File: src/rtl/if_fetch_unit_if.sv
// Instruction-memory request/grant/response bus between the fetch unit and the ROM.
interface if_fetch_unit_if;
  logic        req;
  logic [31:0] addr;
  logic        gnt;
  logic        rvalid;
  logic [31:0] rdata;

  modport master (output req, addr, input gnt, rvalid, rdata);
  modport slave  (input req, addr, output gnt, rvalid, rdata);
endinterface

File: src/rtl/if_fetch_unit.sv
// Instruction-fetch front end: PC generation, ROM requests, in-order prefetch FIFO.
// Optional misaligned-redirect trap enabled by defining IF_MISALIGN_CHECK_EN.
module if_fetch_unit #(
  parameter logic [31:0] RESET_PC   = 32'h0000_0000,
  parameter int          FIFO_DEPTH = 2
) (
  input  logic                  clk,
  input  logic                  rst,
  input  logic                  redirect_valid,
  input  logic [31:0]           redirect_pc,
  input  logic                  id_en,
  if_fetch_unit_if.master       imem,
  output logic [31:0]           PC_IF,
  output logic [31:0]           DataInstF,
  output logic                  inst_valid,
  output logic                  fetch_fault
);

  localparam int AW = (FIFO_DEPTH > 1) ? $clog2(FIFO_DEPTH) : 1;
  localparam int CW = AW + 1;
  localparam int SW = CW + 1;

  logic          rst_state_q;
  logic [31:0]   fetch_pc_q, fetch_pc_d;
  logic [CW-1:0] count_q, count_d;
  logic [CW-1:0] outst_q, outst_d;
  logic [CW-1:0] drop_q, drop_d;
  logic [AW-1:0] rd_q, rd_d, wr_q, wr_d;
  logic [AW-1:0] trd_q, trd_d, twr_q, twr_d;
  logic [31:0]   pc_mem_q   [FIFO_DEPTH];
  logic [31:0]   inst_mem_q [FIFO_DEPTH];
  logic [31:0]   tag_mem_q  [FIFO_DEPTH];

  logic fault_halt;
  logic credit_ok, fire, resp_keep, push, pop;

`ifdef IF_MISALIGN_CHECK_EN
  logic fault_q, fault_d;

  assign fault_d = redirect_valid ? (redirect_pc[1:0] != 2'b00) : fault_q;

  always_ff @(posedge clk or posedge rst) begin
    if (rst) fault_q <= 1'b0;
    else     fault_q <= fault_d;
  end

  assign fault_halt  = fault_q;
  assign fetch_fault = fault_q;
`else
  logic unused_redirect_lsb;

  assign unused_redirect_lsb = ^redirect_pc[1:0];
  assign fault_halt  = 1'b0;
  assign fetch_fault = 1'b0;
`endif

  // Credits cover both buffered and in-flight words, so the FIFO can never overflow.
  assign credit_ok = ({1'b0, count_q} + {1'b0, outst_q}) < SW'(FIFO_DEPTH);
  assign imem.req  = !rst_state_q && !fault_halt && credit_ok && !redirect_valid;
  assign imem.addr = fetch_pc_q;
  assign fire      = imem.req && imem.gnt;
  assign resp_keep = imem.rvalid && (drop_q == '0);
  assign push      = resp_keep && !redirect_valid;
  assign inst_valid = (count_q != '0);
  assign pop       = inst_valid && id_en && !redirect_valid;

  assign PC_IF     = inst_valid ? pc_mem_q[rd_q]   : 32'h0;
  assign DataInstF = inst_valid ? inst_mem_q[rd_q] : 32'h0;

  always_comb begin
    fetch_pc_d = fetch_pc_q;
    count_d    = count_q;
    drop_d     = drop_q;
    rd_d       = rd_q;
    wr_d       = wr_q;
    trd_d      = trd_q;
    twr_d      = twr_q;
    outst_d    = outst_q + CW'(fire) - CW'(imem.rvalid);
    if (redirect_valid) begin
      fetch_pc_d = {redirect_pc[31:2], 2'b00};
      count_d    = '0;
      rd_d       = '0;
      wr_d       = '0;
      trd_d      = '0;
      twr_d      = '0;
      // A response landing in the redirect cycle is stale too.
      drop_d     = outst_q - CW'(imem.rvalid);
    end else begin
      if (fire) begin
        fetch_pc_d = fetch_pc_q + 32'd4;
        twr_d      = twr_q + AW'(1);
      end
      if (resp_keep) trd_d = trd_q + AW'(1);
      if (imem.rvalid && (drop_q != '0)) drop_d = drop_q - CW'(1);
      if (push) wr_d = wr_q + AW'(1);
      if (pop)  rd_d = rd_q + AW'(1);
      count_d = count_q + CW'(push) - CW'(pop);
    end
  end

  always_ff @(posedge clk or posedge rst) begin
    if (rst) begin
      rst_state_q <= 1'b1;
      fetch_pc_q  <= RESET_PC;
      count_q     <= '0;
      outst_q     <= '0;
      drop_q      <= '0;
      rd_q        <= '0;
      wr_q        <= '0;
      trd_q       <= '0;
      twr_q       <= '0;
    end else begin
      rst_state_q <= 1'b0;
      fetch_pc_q  <= fetch_pc_d;
      count_q     <= count_d;
      outst_q     <= outst_d;
      drop_q      <= drop_d;
      rd_q        <= rd_d;
      wr_q        <= wr_d;
      trd_q       <= trd_d;
      twr_q       <= twr_d;
    end
  end

  // Storage is qualified by occupancy, so it needs no reset.
  always_ff @(posedge clk) begin
    if (push) begin
      pc_mem_q[wr_q]   <= tag_mem_q[trd_q];
      inst_mem_q[wr_q] <= imem.rdata;
    end
    if (fire) tag_mem_q[twr_q] <= imem.addr;
  end

endmodule

File: src/flat_wrapper.sv
// flat-port wrapper written by rule: the top's interface ports become plain ports
module if_fetch_unit_flat 
#(
  parameter logic [31:0] RESET_PC   = 32'h0000_0000,
  parameter int          FIFO_DEPTH = 2
)
  (clk, rst, redirect_valid, redirect_pc, id_en, PC_IF, DataInstF, inst_valid, fetch_fault, imem_req, imem_addr, imem_gnt, imem_rvalid, imem_rdata);
  if_fetch_unit_if imem_i ();
  input  logic clk;
  input  logic rst;
  input  logic redirect_valid;
  input  logic [31:0] redirect_pc;
  input  logic id_en;
  output logic [31:0] PC_IF;
  output logic [31:0] DataInstF;
  output logic inst_valid;
  output logic fetch_fault;
  output wire logic [$bits(imem_i.req)-1:0] imem_req;
  output wire logic [$bits(imem_i.addr)-1:0] imem_addr;
  input wire logic [$bits(imem_i.gnt)-1:0] imem_gnt;
  input wire logic [$bits(imem_i.rvalid)-1:0] imem_rvalid;
  input wire logic [$bits(imem_i.rdata)-1:0] imem_rdata;
  assign imem_req = imem_i.req;
  assign imem_addr = imem_i.addr;
  assign imem_i.gnt = imem_gnt;
  assign imem_i.rvalid = imem_rvalid;
  assign imem_i.rdata = imem_rdata;
  if_fetch_unit #(.RESET_PC(RESET_PC), .FIFO_DEPTH(FIFO_DEPTH)) u_core (.clk(clk), .rst(rst), .redirect_valid(redirect_valid), .redirect_pc(redirect_pc), .id_en(id_en), .imem(imem_i), .PC_IF(PC_IF), .DataInstF(DataInstF), .inst_valid(inst_valid), .fetch_fault(fetch_fault));
endmodule
File: config.mk
export PLATFORM = ihp-sg13g2
export DESIGN_NAME = if_fetch_unit_flat
export DESIGN_NICKNAME = d
export VERILOG_FILES = /design/src/rtl/if_fetch_unit_if.sv /design/src/rtl/if_fetch_unit.sv /design/src/flat_wrapper.sv
export SDC_FILE = /design/constraint.sdc
export NUM_CORES = 1
export LEC_CHECK = 0
export ABC_AREA = 1
export CAP_MARGIN = 20
export CORE_ASPECT_RATIO = 0.9
export CORE_MARGIN = 20
export CORE_UTILIZATION = 55
export DETAILED_ROUTE_END_ITERATION = 10
export DONT_BUFFER_PORTS = 1
export PLACE_DENSITY_LB_ADDON = 0.05
export SLEW_MARGIN = 40
export SYNTH_ARGS = -nofsm -noshare
export SYNTH_HDL_FRONTEND = slang
export SYNTH_SLANG_ARGS = --single-unit
File: constraint.sdc
create_clock -name clk -period 3.5 [get_ports clk]
set_input_delay 0.35 -clock clk [delete_from_list [all_inputs] [get_ports clk]]
set_output_delay 0.35 -clock clk [all_outputs]
set_load 0.02 [all_outputs]
==> qor.yml, run 1 <==
drt:
  drt-total-wl_mm: 34.9
  post-route-drc-count: 0
  drt_iter0_drc: 336
  drt_first_pass_iters: 4
  vias: 7770
  antenna_left: 0
  vias_per_cell: 5.66
  wl_metal4_um: 469
  wire_per_inst_um: 25.4
  wl_metal2_mm: 18.3
  metal3WireLength_mm: 16.2
synthesis:
  synth.lib_cells_used.distinct: 26
  synth_compound_area_share_pct: 16.1
  post_synth_main_area_contributors: "sg13g2_dfrbpq_1, sg13g2_o21ai_1, sg13g2_mux2_1"
  synth_sequential_area_ratio_pct: 58.0
  main_combinational_cell_family_by_area_after_synthesis: "compound AO/OA/AOI/OAI gates"
  synthesis.instances: 1119
  postSynthRegisterBits: 225
  synth_top_area_share_pct: 58.0
  synth-simple-area-share_pct: 11.3
  average_cell_area_after_synthesis_sq_um: 17.0
  yosys-mux-area-fraction_pct: 5.83
  top_cell_type_by_total_area_after_synthesis: "sg13g2_dfrbpq_1"
  postSynth.topFlopCell: "sg13g2_dfrbpq_1"
  yosys_warnings: 1
  synth_xor_area_share_pct: 0.994
  syn_area_sq_um: 19000
clocking:
  cts.root.buffer_cell: "sg13g2_buf_8"
  cts-resized-gates: 0
  numClockSinks: 225
  worst_setup_hold_path_clk_slew_ps: 20
  cts_made_buffers: 38
  clock_tree.htree_level_count: 3
  cts_setup_buffers: 0
  cts_tree: "done"
  clock_latency_at_the_later_pin_of_the_worst_skew_pair_ps: 290
  cts_max_path_buffers: 3
  cts_hold_buf: 0
power:
  cell_internal_pwr_uw: 6980
  switching_portion_of_total_power_pct: 23.1
  power_frac_clock_pct: 25.5
  p_sw_uw: 2100
  share_seq_of_total_power_pct: 57.2
  static-leakage-power_uw: 0.821
  p_comb_share_pct: 17.3
  power_per_cell_area_nw_per_um2: 409
  irDropWorstVdd_v: 0.00687
  totalPowerFinal_uw: 9080
status:
  status: "finished, final reports clean"
global_routing:
  global_route.usage.total_pct: 9.05
  grt_remaining_overflow: 0
  grt_max_degree: 37
  grt_pass1_wl_mm: 54.5
  grt_antenna_before_repair: 0
  number_of_global_route_vias_before_repair: 8115
timing:
  final.min_clock_period_ps: 3140
  rsz0062_at_grt: "no"
  number_of_max_fanout_violations_in_the_final_report: 0
  max_freq_ghz: 0.318
  finalSetupViolCount: 0
  timing_hold_violations_final: 0
  max-slew-margin-rel_pct: 80.0
  timing_worst_slew_pin_value_ps: 501
  postLayoutSetupSlackWorst_ps: 356
  final.period_utilization_pct: 89.8
  finalClockSkew_ps: 6.99
  slew_viol_final: 0
  setup_tns_ps: 0
critical_path:
  rr_startpoint: "u_core.imem.addr[2]"
  slack_of_the_worst_reg_to_reg_path_ps: 360
  timing.critical_path.to_type: "flop"
  setup.worst_path.start_class: "flop"
  arrival_worst_endpoint_ps: 3310
  critical_path_peak_fanout: 5
  criticalPathCategory: "reg2reg"
  data_required_time_of_the_worst_path_ps: 3670
  r2r-end: "u_core.imem.addr[31]"
  ff2ff_path_depth: 16
layout:
  post_route_cells_drive_above_1_share_pct: 4.22
  leading_cell_type_in_the_layout_fill_and_taps_excluded: "sg13g2_dfrbpq_1"
  n_antenna_cell: 0
  leading_cell_types_in_the_layout_fill_and_taps_excluded: "sg13g2_dfrbpq_1, sg13g2_tiehi, sg13g2_o21ai_1, sg13g2_inv_1, sg13g2_nand2_1"
  instances_no_fill: 1373
  layout-area-overhead-vs-synth_pct: 16.9
  final_core_density_pct: 66.8
  num-nets-final: 1440
floorplanning:
  tap_cells: 0
  die_h_um: 216
  dieArea_sq_um: 51000
  dieWidth_um: 236
  core_area_sq_um: 33200
  boundaryPins: 169
  initial_utilization_pct: 57.1
  floorplan.rows: 45
min_path:
  timing.hold.worst.start: "redirect_valid"
  capture_endpoint_of_the_worst_hold_path: "u_core.rd_q"
  hold-path-cell-count: 1
  holdCritPathClass: "in2reg"
placement:
  placer_s_final_routability_congestion_estimate: 0.568
  detailedPlace.worstSlack_ps: 409
  dpl.hpwl_mm: 27.6
  total_instance_count_after_detailed_placement: 1330
  port_buffers: 0
flow_run:
  maxCapViolCount: 0
power by group through the flow:
stage / sequential, uW / clock (uW) / combinational, uW
detailed placement: 5220 / 0 / 1580
global route: 5260 / 2430 / 1810
global placement: 5190 / 0 / 1540
floorplan: 5100 / 0 / 1230
CTS: 5190 / 2340 / 1600
finish: 5190 / 2320 / 1570
worst max-delay path, cell delays in order, from the launching register on:
cell             delay [ps]
sg13g2_dfrbpq_1         280
sg13g2_nand2_2          120
sg13g2_nor3_2           140
sg13g2_nand4_1          280
sg13g2_nor3_2           160
sg13g2_nand4_1          270
sg13g2_nor3_2           230
sg13g2_nand4_1          300
sg13g2_nor3_2           200
sg13g2_nand4_1          280
sg13g2_nor3_2           180
sg13g2_nand3_1          220
sg13g2_nor3_2           160
sg13g2_nand2_2           80
sg13g2_nand2_1           40
sg13g2_nand3_1           70
sg13g2_nand2_1           40
cell usage after synthesis (3+ instances only):
library cell	instances
sg13g2_nand3b_1	3
sg13g2_nand4_1	5
sg13g2_nor3_1	5
sg13g2_a21oi_1	101
sg13g2_nand3_1	15
sg13g2_buf_1	80
sg13g2_mux2_1	61
sg13g2_nor2_1	108
sg13g2_nand2_1	130
sg13g2_nor3_2	6
sg13g2_o21ai_1	154
sg13g2_xnor2_1	11
sg13g2_inv_1	137
sg13g2_inv_2	7
sg13g2_a221oi_1	29
sg13g2_dfrbpq_1	225
sg13g2_a22oi_1	28
how the worst max path moves through the flow:
stage / start / end / slack [ps] / depth (start not counted)
detailed placement: u_core.imem.addr[2] / u_core.imem.addr[31] / 410 / 16
global placement: u_core.imem.addr[2] / u_core.imem.addr[30] / 550 / 16
floorplan: u_core.imem.addr[2] / u_core.imem.addr[31] / 1000 / 17
global route: u_core.imem.addr[2] / u_core.imem.addr[31] / 40 / 16
CTS: u_core.imem.addr[2] / u_core.imem.addr[31] / 390 / 16
finish: u_core.imem.addr[2] / u_core.imem.addr[31] / 360 / 16
kinds of logic (layout without fill, tap and decap cells):
logic type | Yosys count | count (layout)
compound gates | 314 | 314
xor+xnor | 13 | 13
buf+inv | 228 | 294
flops | 225 | 225
mux | 61 | 61
other cells | 2 | 190
simple gates | 276 | 276
metal layers:
| layer | global-route usage (%) | vias up | share of wire [%] |
|---|---|---|---|
| Metal1 | - | 4199 | - |
| Metal2 | 21.2 | 3482 | 52 |
| Metal3 | 15.4 | 89 | 46 |
| Metal4 | 0.0922 | 0 | 1.3 |
| Metal5 | 0 | - | 0 |
registers in the layout (all words and copies together) (netlist names):
| signal | cells |
|---|---|
| u_core.rst_state_q | 1 |
| u_core.twr_q | 1 |
| u_core.imem.addr | 30 |
| u_core.wr_q | 1 |
| u_core.rd_q | 1 |
| u_core.trd_q | 1 |
| u_core.inst_mem_q | 64 |
| u_core.count_q | 2 |
| u_core.outst_q | 2 |
| u_core.tag_mem_q | 60 |
| u_core.drop_q | 2 |
| u_core.pc_mem_q | 60 |
layout make-up:
cell class                 instances  area (sq um)
fill                            1588         11000
sequential                       225         11000
multi-input combinational        664          6500
clock buffer                      42          1710
tie                              190          1380
inverter                         144           797
timing repair buffer             107           778
clock inverter                     1          5.44
stage by stage:
step	area, sq um	hold slack [ps]
after detailed placement	20500	281
after global routing	22200	116
final	22200	130
after CTS	22200	130
after global placement	20500	277
after floorplan	20400	268
(Power assumes the default switching activity.)
==> inputs of run 2 (changes only) <==
- BUFFER_PORTS_ARGS: default -> -buffer_cell sg13g2_buf_4
- DONT_BUFFER_PORTS: 1 -> default
==> qor.yml, run 2 (synthesis results as in run 1) <==
timing:
  finalClockSkew_ps: 4.85  # -2.14 ps
  finalSetupViolCount: 0  # unchanged
  setup_tns_ps: 0  # unchanged
  number_of_max_fanout_violations_in_the_final_report: 0  # unchanged
  final.period_utilization_pct: 89.2  # -0.66 points
  timing_worst_slew_pin_value_ps: 318  # -183 ps
  timing_hold_violations_final: 0  # unchanged
  final.min_clock_period_ps: 3120  # -23.3 ps
  max-slew-margin-rel_pct: 87.3  # +7.3 points
  slew_viol_final: 0  # unchanged
  rsz0062_at_grt: "no"
  max_freq_ghz: 0.320  # +0.75%
critical_path:
  arrival_worst_endpoint_ps: 3290  # -20 ps
  criticalPathCategory: "reg2reg"
  critical_path_peak_fanout: 5  # unchanged
  crit_slowest_cell: "sg13g2_nand4_1"
  worst_path_largest_cell_delay_ps: 300  # about the same
  critical_path.cell_chain: "nand2_2 -> nor3_2 -> nand4_1 -> nor3_2 -> nand4_1 -> nor3_2 -> nand4_1 -> nor3_2 -> nand4_1 -> nor3_2 -> nand3_1 -> nor3_2 -> nand2_2 -> nand2_1 -> nand3_1 -> nand2_1"
  data_required_time_of_the_worst_path_ps: 3670  # about the same
  critical_path.most_common_cell: "sg13g2_nor3_2"
  timing.critical_path.to_type: "flop"
  setup.worst_path.start_class: "flop"
floorplanning:
  core_area_sq_um: 33200  # unchanged
  boundaryPins: 169  # unchanged
  initial_utilization_pct: 57.1  # unchanged
  tap_cells: 0  # unchanged
  floorplan.rows: 45  # unchanged
  die_h_um: 216  # unchanged
  dieWidth_um: 236  # unchanged
  dieArea_sq_um: 51000  # unchanged
clocking:
  clock_tree.htree_level_count: 3  # unchanged
  cts.root.buffer_cell: "sg13g2_buf_8"
  cts_hold_buf: 0  # unchanged
  cts_max_path_buffers: 3  # unchanged
  cts_made_buffers: 38  # unchanged
  worst_setup_hold_path_clk_slew_ps: 20  # about the same
  cts_setup_buffers: 0  # unchanged
  clock_latency_at_the_later_pin_of_the_worst_skew_pair_ps: 290  # about the same
  cts_tree: "done"
  cts-resized-gates: 0  # unchanged
  numClockSinks: 225  # unchanged
layout:
  layout-area-overhead-vs-synth_pct: 29.2
  n_antenna_cell: 0  # unchanged
  leading_cell_type_in_the_layout_fill_and_taps_excluded: "sg13g2_dfrbpq_1"
  layout.cell_area.non_filler_sq_um: 24500  # +11%
  largest_register: "u_core.inst_mem_q"
  largest_regs: "u_core.inst_mem_q (64), u_core.pc_mem_q (60), u_core.tag_mem_q (60)"
  instances_no_fill: 1534  # +12%
  max_reg_flops: 64  # unchanged
  fillerInstances: 1460  # -8.1%
  num-nets-final: 1601  # +11%
  post_route_cells_drive_above_1_share_pct: 14.4  # +10 points
  leading_cell_types_in_the_layout_fill_and_taps_excluded: "sg13g2_dfrbpq_1, sg13g2_tiehi, sg13g2_buf_4, sg13g2_o21ai_1, sg13g2_inv_1"
drt:
  post-route-drc-count: 0  # unchanged
  drt_iter0_drc: 308  # -8.3%
  vias_per_cell: 5.41  # -4.4%
  drt_first_pass_iters: 5  # +1
  vias: 8303  # +6.9%
  wl_metal2_mm: 19.5  # +7.0%
  antenna_left: 0  # unchanged
  metal3WireLength_mm: 16.5  # +2.0%
  wl_metal4_um: 546  # +16%
  drt-total-wl_mm: 36.6  # +4.8%
  wire_per_inst_um: 23.9  # -6.2%
placement:
  dpl.hpwl_mm: 29.0  # +4.8%
  total_instance_count_after_detailed_placement: 1491  # +12%
  placer_s_final_routability_congestion_estimate: 0.568  # about the same
  placement.cell_area_sq_um: 22800  # +11%
  port_buffers: 161  # +161
global_routing:
  grt_max_degree: 9  # -76%
  global_route.usage.total_pct: 9.52  # +0.47 points
  number_of_global_route_vias_before_repair: 8790  # +8.3%
  grt_remaining_overflow: 0  # unchanged
  grt_antenna_before_repair: 0  # unchanged
  grt_pass1_wl_mm: 58.0  # +6.5%
power:
  power_per_cell_area_nw_per_um2: 384  # -6.2%
  p_sw_uw: 2160  # +3.0%
  switching_portion_of_total_power_pct: 22.9  # -0.14 points
  power_frac_clock_pct: 24.6  # -0.9 points
  cell_internal_pwr_uw: 7250  # +3.9%
  share_seq_of_total_power_pct: 54.8  # -2.4 points
  static-leakage-power_uw: 0.720  # -12%
  p_comb_share_pct: 20.6  # +3.3 points
  irDropWorstVdd_v: 0.00669  # -2.5%
min_path:
  holdCritPathClass: "in2reg"
status:
  status: "finished, final reports clean"
flow_run:
  maxCapViolCount: 0  # unchanged
## run 2: cell count changes in the layout (fill, tap and decap cells not counted)
cell	change
sg13g2_buf_4	+161
sg13g2_buf_1	-2
sg13g2_buf_2	+2
## run 2: path summary, 6_finish.rpt
kind / startpoint / end / slack (ps) / cells after the start
hold reg to reg: u_core.inst_mem_q[1][23] / u_core.inst_mem_q[1][23] / 290 / 2
min in group asynchronous: rst / u_core.imem.addr[18] / 420 / 2
setup / recovery: u_core.imem.addr[2] / u_core.imem.addr[31] / 380 / 16
setup reg to reg: u_core.imem.addr[2] / u_core.imem.addr[31] / 380 / 16
max in group asynchronous: rst / u_core.count_q[0] / 2260 / 5
hold / removal: imem_rdata[0] / u_core.inst_mem_q[0][0] / 240 / 3
## run 2: area by class of cell
cell class / count / area (sq um) / share of cell area, %
clock buffer: 42 / 1710 / 6.97
clock inverter: 1 / 5.44 / 0.0222
inverter: 144 / 797 / 3.25
multi-input combinational: 664 / 6500 / 26.5
sequential: 225 / 11000 / 44.9
tie: 190 / 1380 / 5.62
timing repair buffer: 268 / 3120 / 12.7
## run 2: critical path: cells and delay by family, from the launching register on
family           cells  cell delay (ps)
flip-flops           1              220
AND/OR/NAND/NOR     16             2790
## run 2: per-layer routing
layer	global-route usage (%)	vias to the layer above	part of all wire (%)
Metal1	-	4527	-
Metal2	22.8	3664	53
Metal5	0	-	0
Metal4	0	0	1.5
Metal3	15.9	112	45
## run 2: metrics by stage
step                setup WS [ps]  hold WS (ps)  utilization [%]  power (uW)
floorplan                    1000           268                -        6330
CTS                           433           223             73.8        9460
detailed placement            488           282             68.7        7130
finish                        379           244             73.8        9410
global placement              688           277             68.7        7040
global route                 20.9           215             73.8        9830
## run 2: power by group through the flow
stage / clock network (uW) / registers, uW / logic, uW
floorplan: 0 / 5100 / 1230
global placement: 0 / 5150 / 1890
detailed placement: 0 / 5190 / 1940
CTS: 2340 / 5160 / 1960
global route: 2430 / 5230 / 2170
finish: 2320 / 5160 / 1930
==> inputs of run 3 (changes only) <==
- clock period: 3.5 -> 3.2 ns (I/O delays scaled with it)
==> qor.yml, run 3 (synthesis results as in run 1) <==
clocking:
  cts_tree: "done"
  cts-resized-gates: 0  # unchanged
  cts_made_buffers: 38  # unchanged
  numClockSinks: 225  # unchanged
  clock_tree.htree_level_count: 3  # unchanged
  cts_setup_buffers: 0  # unchanged
  clock_latency_at_the_later_pin_of_the_worst_skew_pair_ps: 290  # about the same
  cts.root.buffer_cell: "sg13g2_buf_8"
  worst_setup_hold_path_clk_slew_ps: 30  # about the same
  cts_max_path_buffers: 3  # unchanged
  cts_hold_buf: 0  # unchanged
critical_path:
  slack_of_the_worst_reg_to_reg_path_ps: 340  # -40 ps
  data_required_time_of_the_worst_path_ps: 3370  # -300 ps
  critical_path.cell_chain: "nand2_2 -> nor3_2 -> nand4_1 -> buf_2 -> nor3_2 -> nand4_1 -> nor3_2 -> nand4_1 -> nor3_2 -> nand4_1 -> nor3_2 -> nand3_1 -> nor3_2 -> nand2_2 -> nand2_1 -> nand3_1 -> nand2_1"
  rr_startpoint: "u_core.imem.addr[2]"
  worst_path_largest_cell_delay_ps: 290  # about the same
  critical_path.most_common_cell: "sg13g2_nor3_2"
  crit_slowest_cell: "sg13g2_nand4_1"
  timing.critical_path.to_type: "flop"
  arrival_worst_endpoint_ps: 3030  # -260 ps
  criticalPathCategory: "reg2reg"
  ff2ff_path_depth: 17  # +1
  r2r-end: "u_core.imem.addr[31]"
  setup.worst_path.start_class: "flop"
  critical_path_peak_fanout: 5  # unchanged
timing:
  finalClockSkew_ps: 12.2  # +7.39 ps
  final.min_clock_period_ps: 2860  # -261 ps
  max_freq_ghz: 0.350  # +9.1%
  finalSetupViolCount: 0  # unchanged
  timing_worst_slew_pin_value_ps: 337  # +19.0 ps
  final.period_utilization_pct: 89.4  # +0.21 points
  fin_worst_hold_slack_ps: 213  # -31.2 ps
  slew_viol_final: 0  # unchanged
  setup_tns_ps: 0  # unchanged
  rsz0062_at_grt: "no"
  timing_hold_violations_final: 0  # unchanged
  number_of_max_fanout_violations_in_the_final_report: 0  # unchanged
  max-slew-margin-rel_pct: 86.6  # -0.76 points
power:
  static-leakage-power_uw: 0.719  # about the same
  irDropWorstVdd_v: 0.00711  # +6.2%
  power_per_cell_area_nw_per_um2: 419  # +9.3%
layout:
  num-nets-final: 1611  # +0.62%
  largest_regs: "u_core.inst_mem_q (64), u_core.pc_mem_q (60), u_core.tag_mem_q (60)"
  final_core_density_pct: 74.0  # +0.21 points
  n_antenna_cell: 0  # unchanged
  layout-area-overhead-vs-synth_pct: 29.5
  max_reg_flops: 64  # unchanged
  largest_register: "u_core.inst_mem_q"
  instances_no_fill: 1544  # +0.65%
  storage_cell_area_sq_um: 11000  # unchanged
  multi_input_area_sq_um: 6500  # unchanged
  leading_cell_type_in_the_layout_fill_and_taps_excluded: "sg13g2_dfrbpq_1"
  post_route_cells_drive_above_1_share_pct: 14.2  # -0.22 points
  leading_cell_types_in_the_layout_fill_and_taps_excluded: "sg13g2_dfrbpq_1, sg13g2_tiehi, sg13g2_buf_4, sg13g2_o21ai_1, sg13g2_inv_1"
  fillerInstances: 1455  # -0.34%
placement:
  total_instance_count_after_detailed_placement: 1499  # +0.54%
  port_buffers: 161  # unchanged
  placer_s_final_routability_congestion_estimate: 0.565  # -0.55%
  dpl.hpwl_mm: 29.3  # +1.3%
drt:
  post-route-drc-count: 0  # unchanged
  drt_first_pass_iters: 5  # unchanged
  drt_iter0_drc: 288  # -6.5%
  vias: 8363  # +0.72%
  antenna_left: 0  # unchanged
  wire_per_inst_um: 23.9  # +0.15%
  vias_per_cell: 5.42  # about the same
  drt-total-wl_mm: 36.9  # +0.81%
min_path:
  timing.hold.worst.start: "imem_rdata[1]"
  capture_endpoint_of_the_worst_hold_path: "u_core.inst_mem_q[0][1]"
  holdCritPathClass: "in2reg"
  hold-path-cell-count: 3  # unchanged
flow_run:
  maxCapViolCount: 0  # unchanged
floorplanning:
  boundaryPins: 169  # unchanged
  initial_utilization_pct: 57.1  # unchanged
  floorplan.rows: 45  # unchanged
  dieArea_sq_um: 51000  # unchanged
  dieWidth_um: 236  # unchanged
  die_h_um: 216  # unchanged
  tap_cells: 0  # unchanged
  core_area_sq_um: 33200  # unchanged
global_routing:
  grt_antenna_before_repair: 0  # unchanged
  grt_pass1_wl_mm: 57.5  # -0.98%
  grt_remaining_overflow: 0  # unchanged
  number_of_global_route_vias_before_repair: 8699  # -1.0%
  grt_max_degree: 9  # unchanged
  global_route.usage.total_pct: 9.48  # -0.034 points
status:
  status: "finished, final reports clean"
==> run 3: layer usage <==
layer	GRT usage, %	up-vias	routed length (um)
Metal1	-	4543	-
Metal2	22.4	3692	19400
Metal3	16.0	126	16800
Metal4	0.0839	2	645
Metal5	0	-	7
==> run 3: cell type report <==
type                       count  share of cell area [%]
sequential                   225                    44.8
multi-input combinational    664                    26.4
timing repair buffer         278                    13.0
clock buffer                  42                    6.95
tie                          190                    5.61
inverter                     144                    3.24
clock inverter                 1                  0.0221
==> run 3: critical path: cells and delay by family, from the launching register on <==
kind / cells / cell delay (ps)
flops: 1 / 220
simple gates: 16 / 2420
buf+inv: 1 / 120
==> run 3: how the worst max path moves through the flow <==
stage / startpoint / slack [ps] / endpoint
6_report: u_core.imem.addr[2] / 340 / u_core.imem.addr[31]
5_1_grt: u_core.imem.addr[2] / 10 / u_core.imem.addr[31]
4_1_cts: u_core.imem.addr[2] / 330 / u_core.imem.addr[31]
3_5_place_dp: u_core.imem.addr[2] / 350 / u_core.imem.addr[31]
3_3_place_gp: u_core.imem.addr[2] / 510 / u_core.imem.addr[30]
2_1_floorplan: u_core.imem.addr[2] / 700 / u_core.imem.addr[31]
==> run 3: metrics by stage <==
step | total power, uW | area [sq um] | setup WS (ps)
4_1_cts | 10400 | 24600 | 329
3_5_place_dp | 7800 | 22900 | 349
2_1_floorplan | 6920 | 20400 | 702
5_1_grt | 10800 | 24600 | 10.7
3_3_place_gp | 7710 | 22900 | 513
6_report | 10300 | 24600 | 340
==> run 3: report_power, final <==
group	total, uW	switching, uW	internal (uW)
Sequential	5640	355	5280
Clock	2540	842	1700
Combinational	2130	1180	950
Total	10300	2380	7930
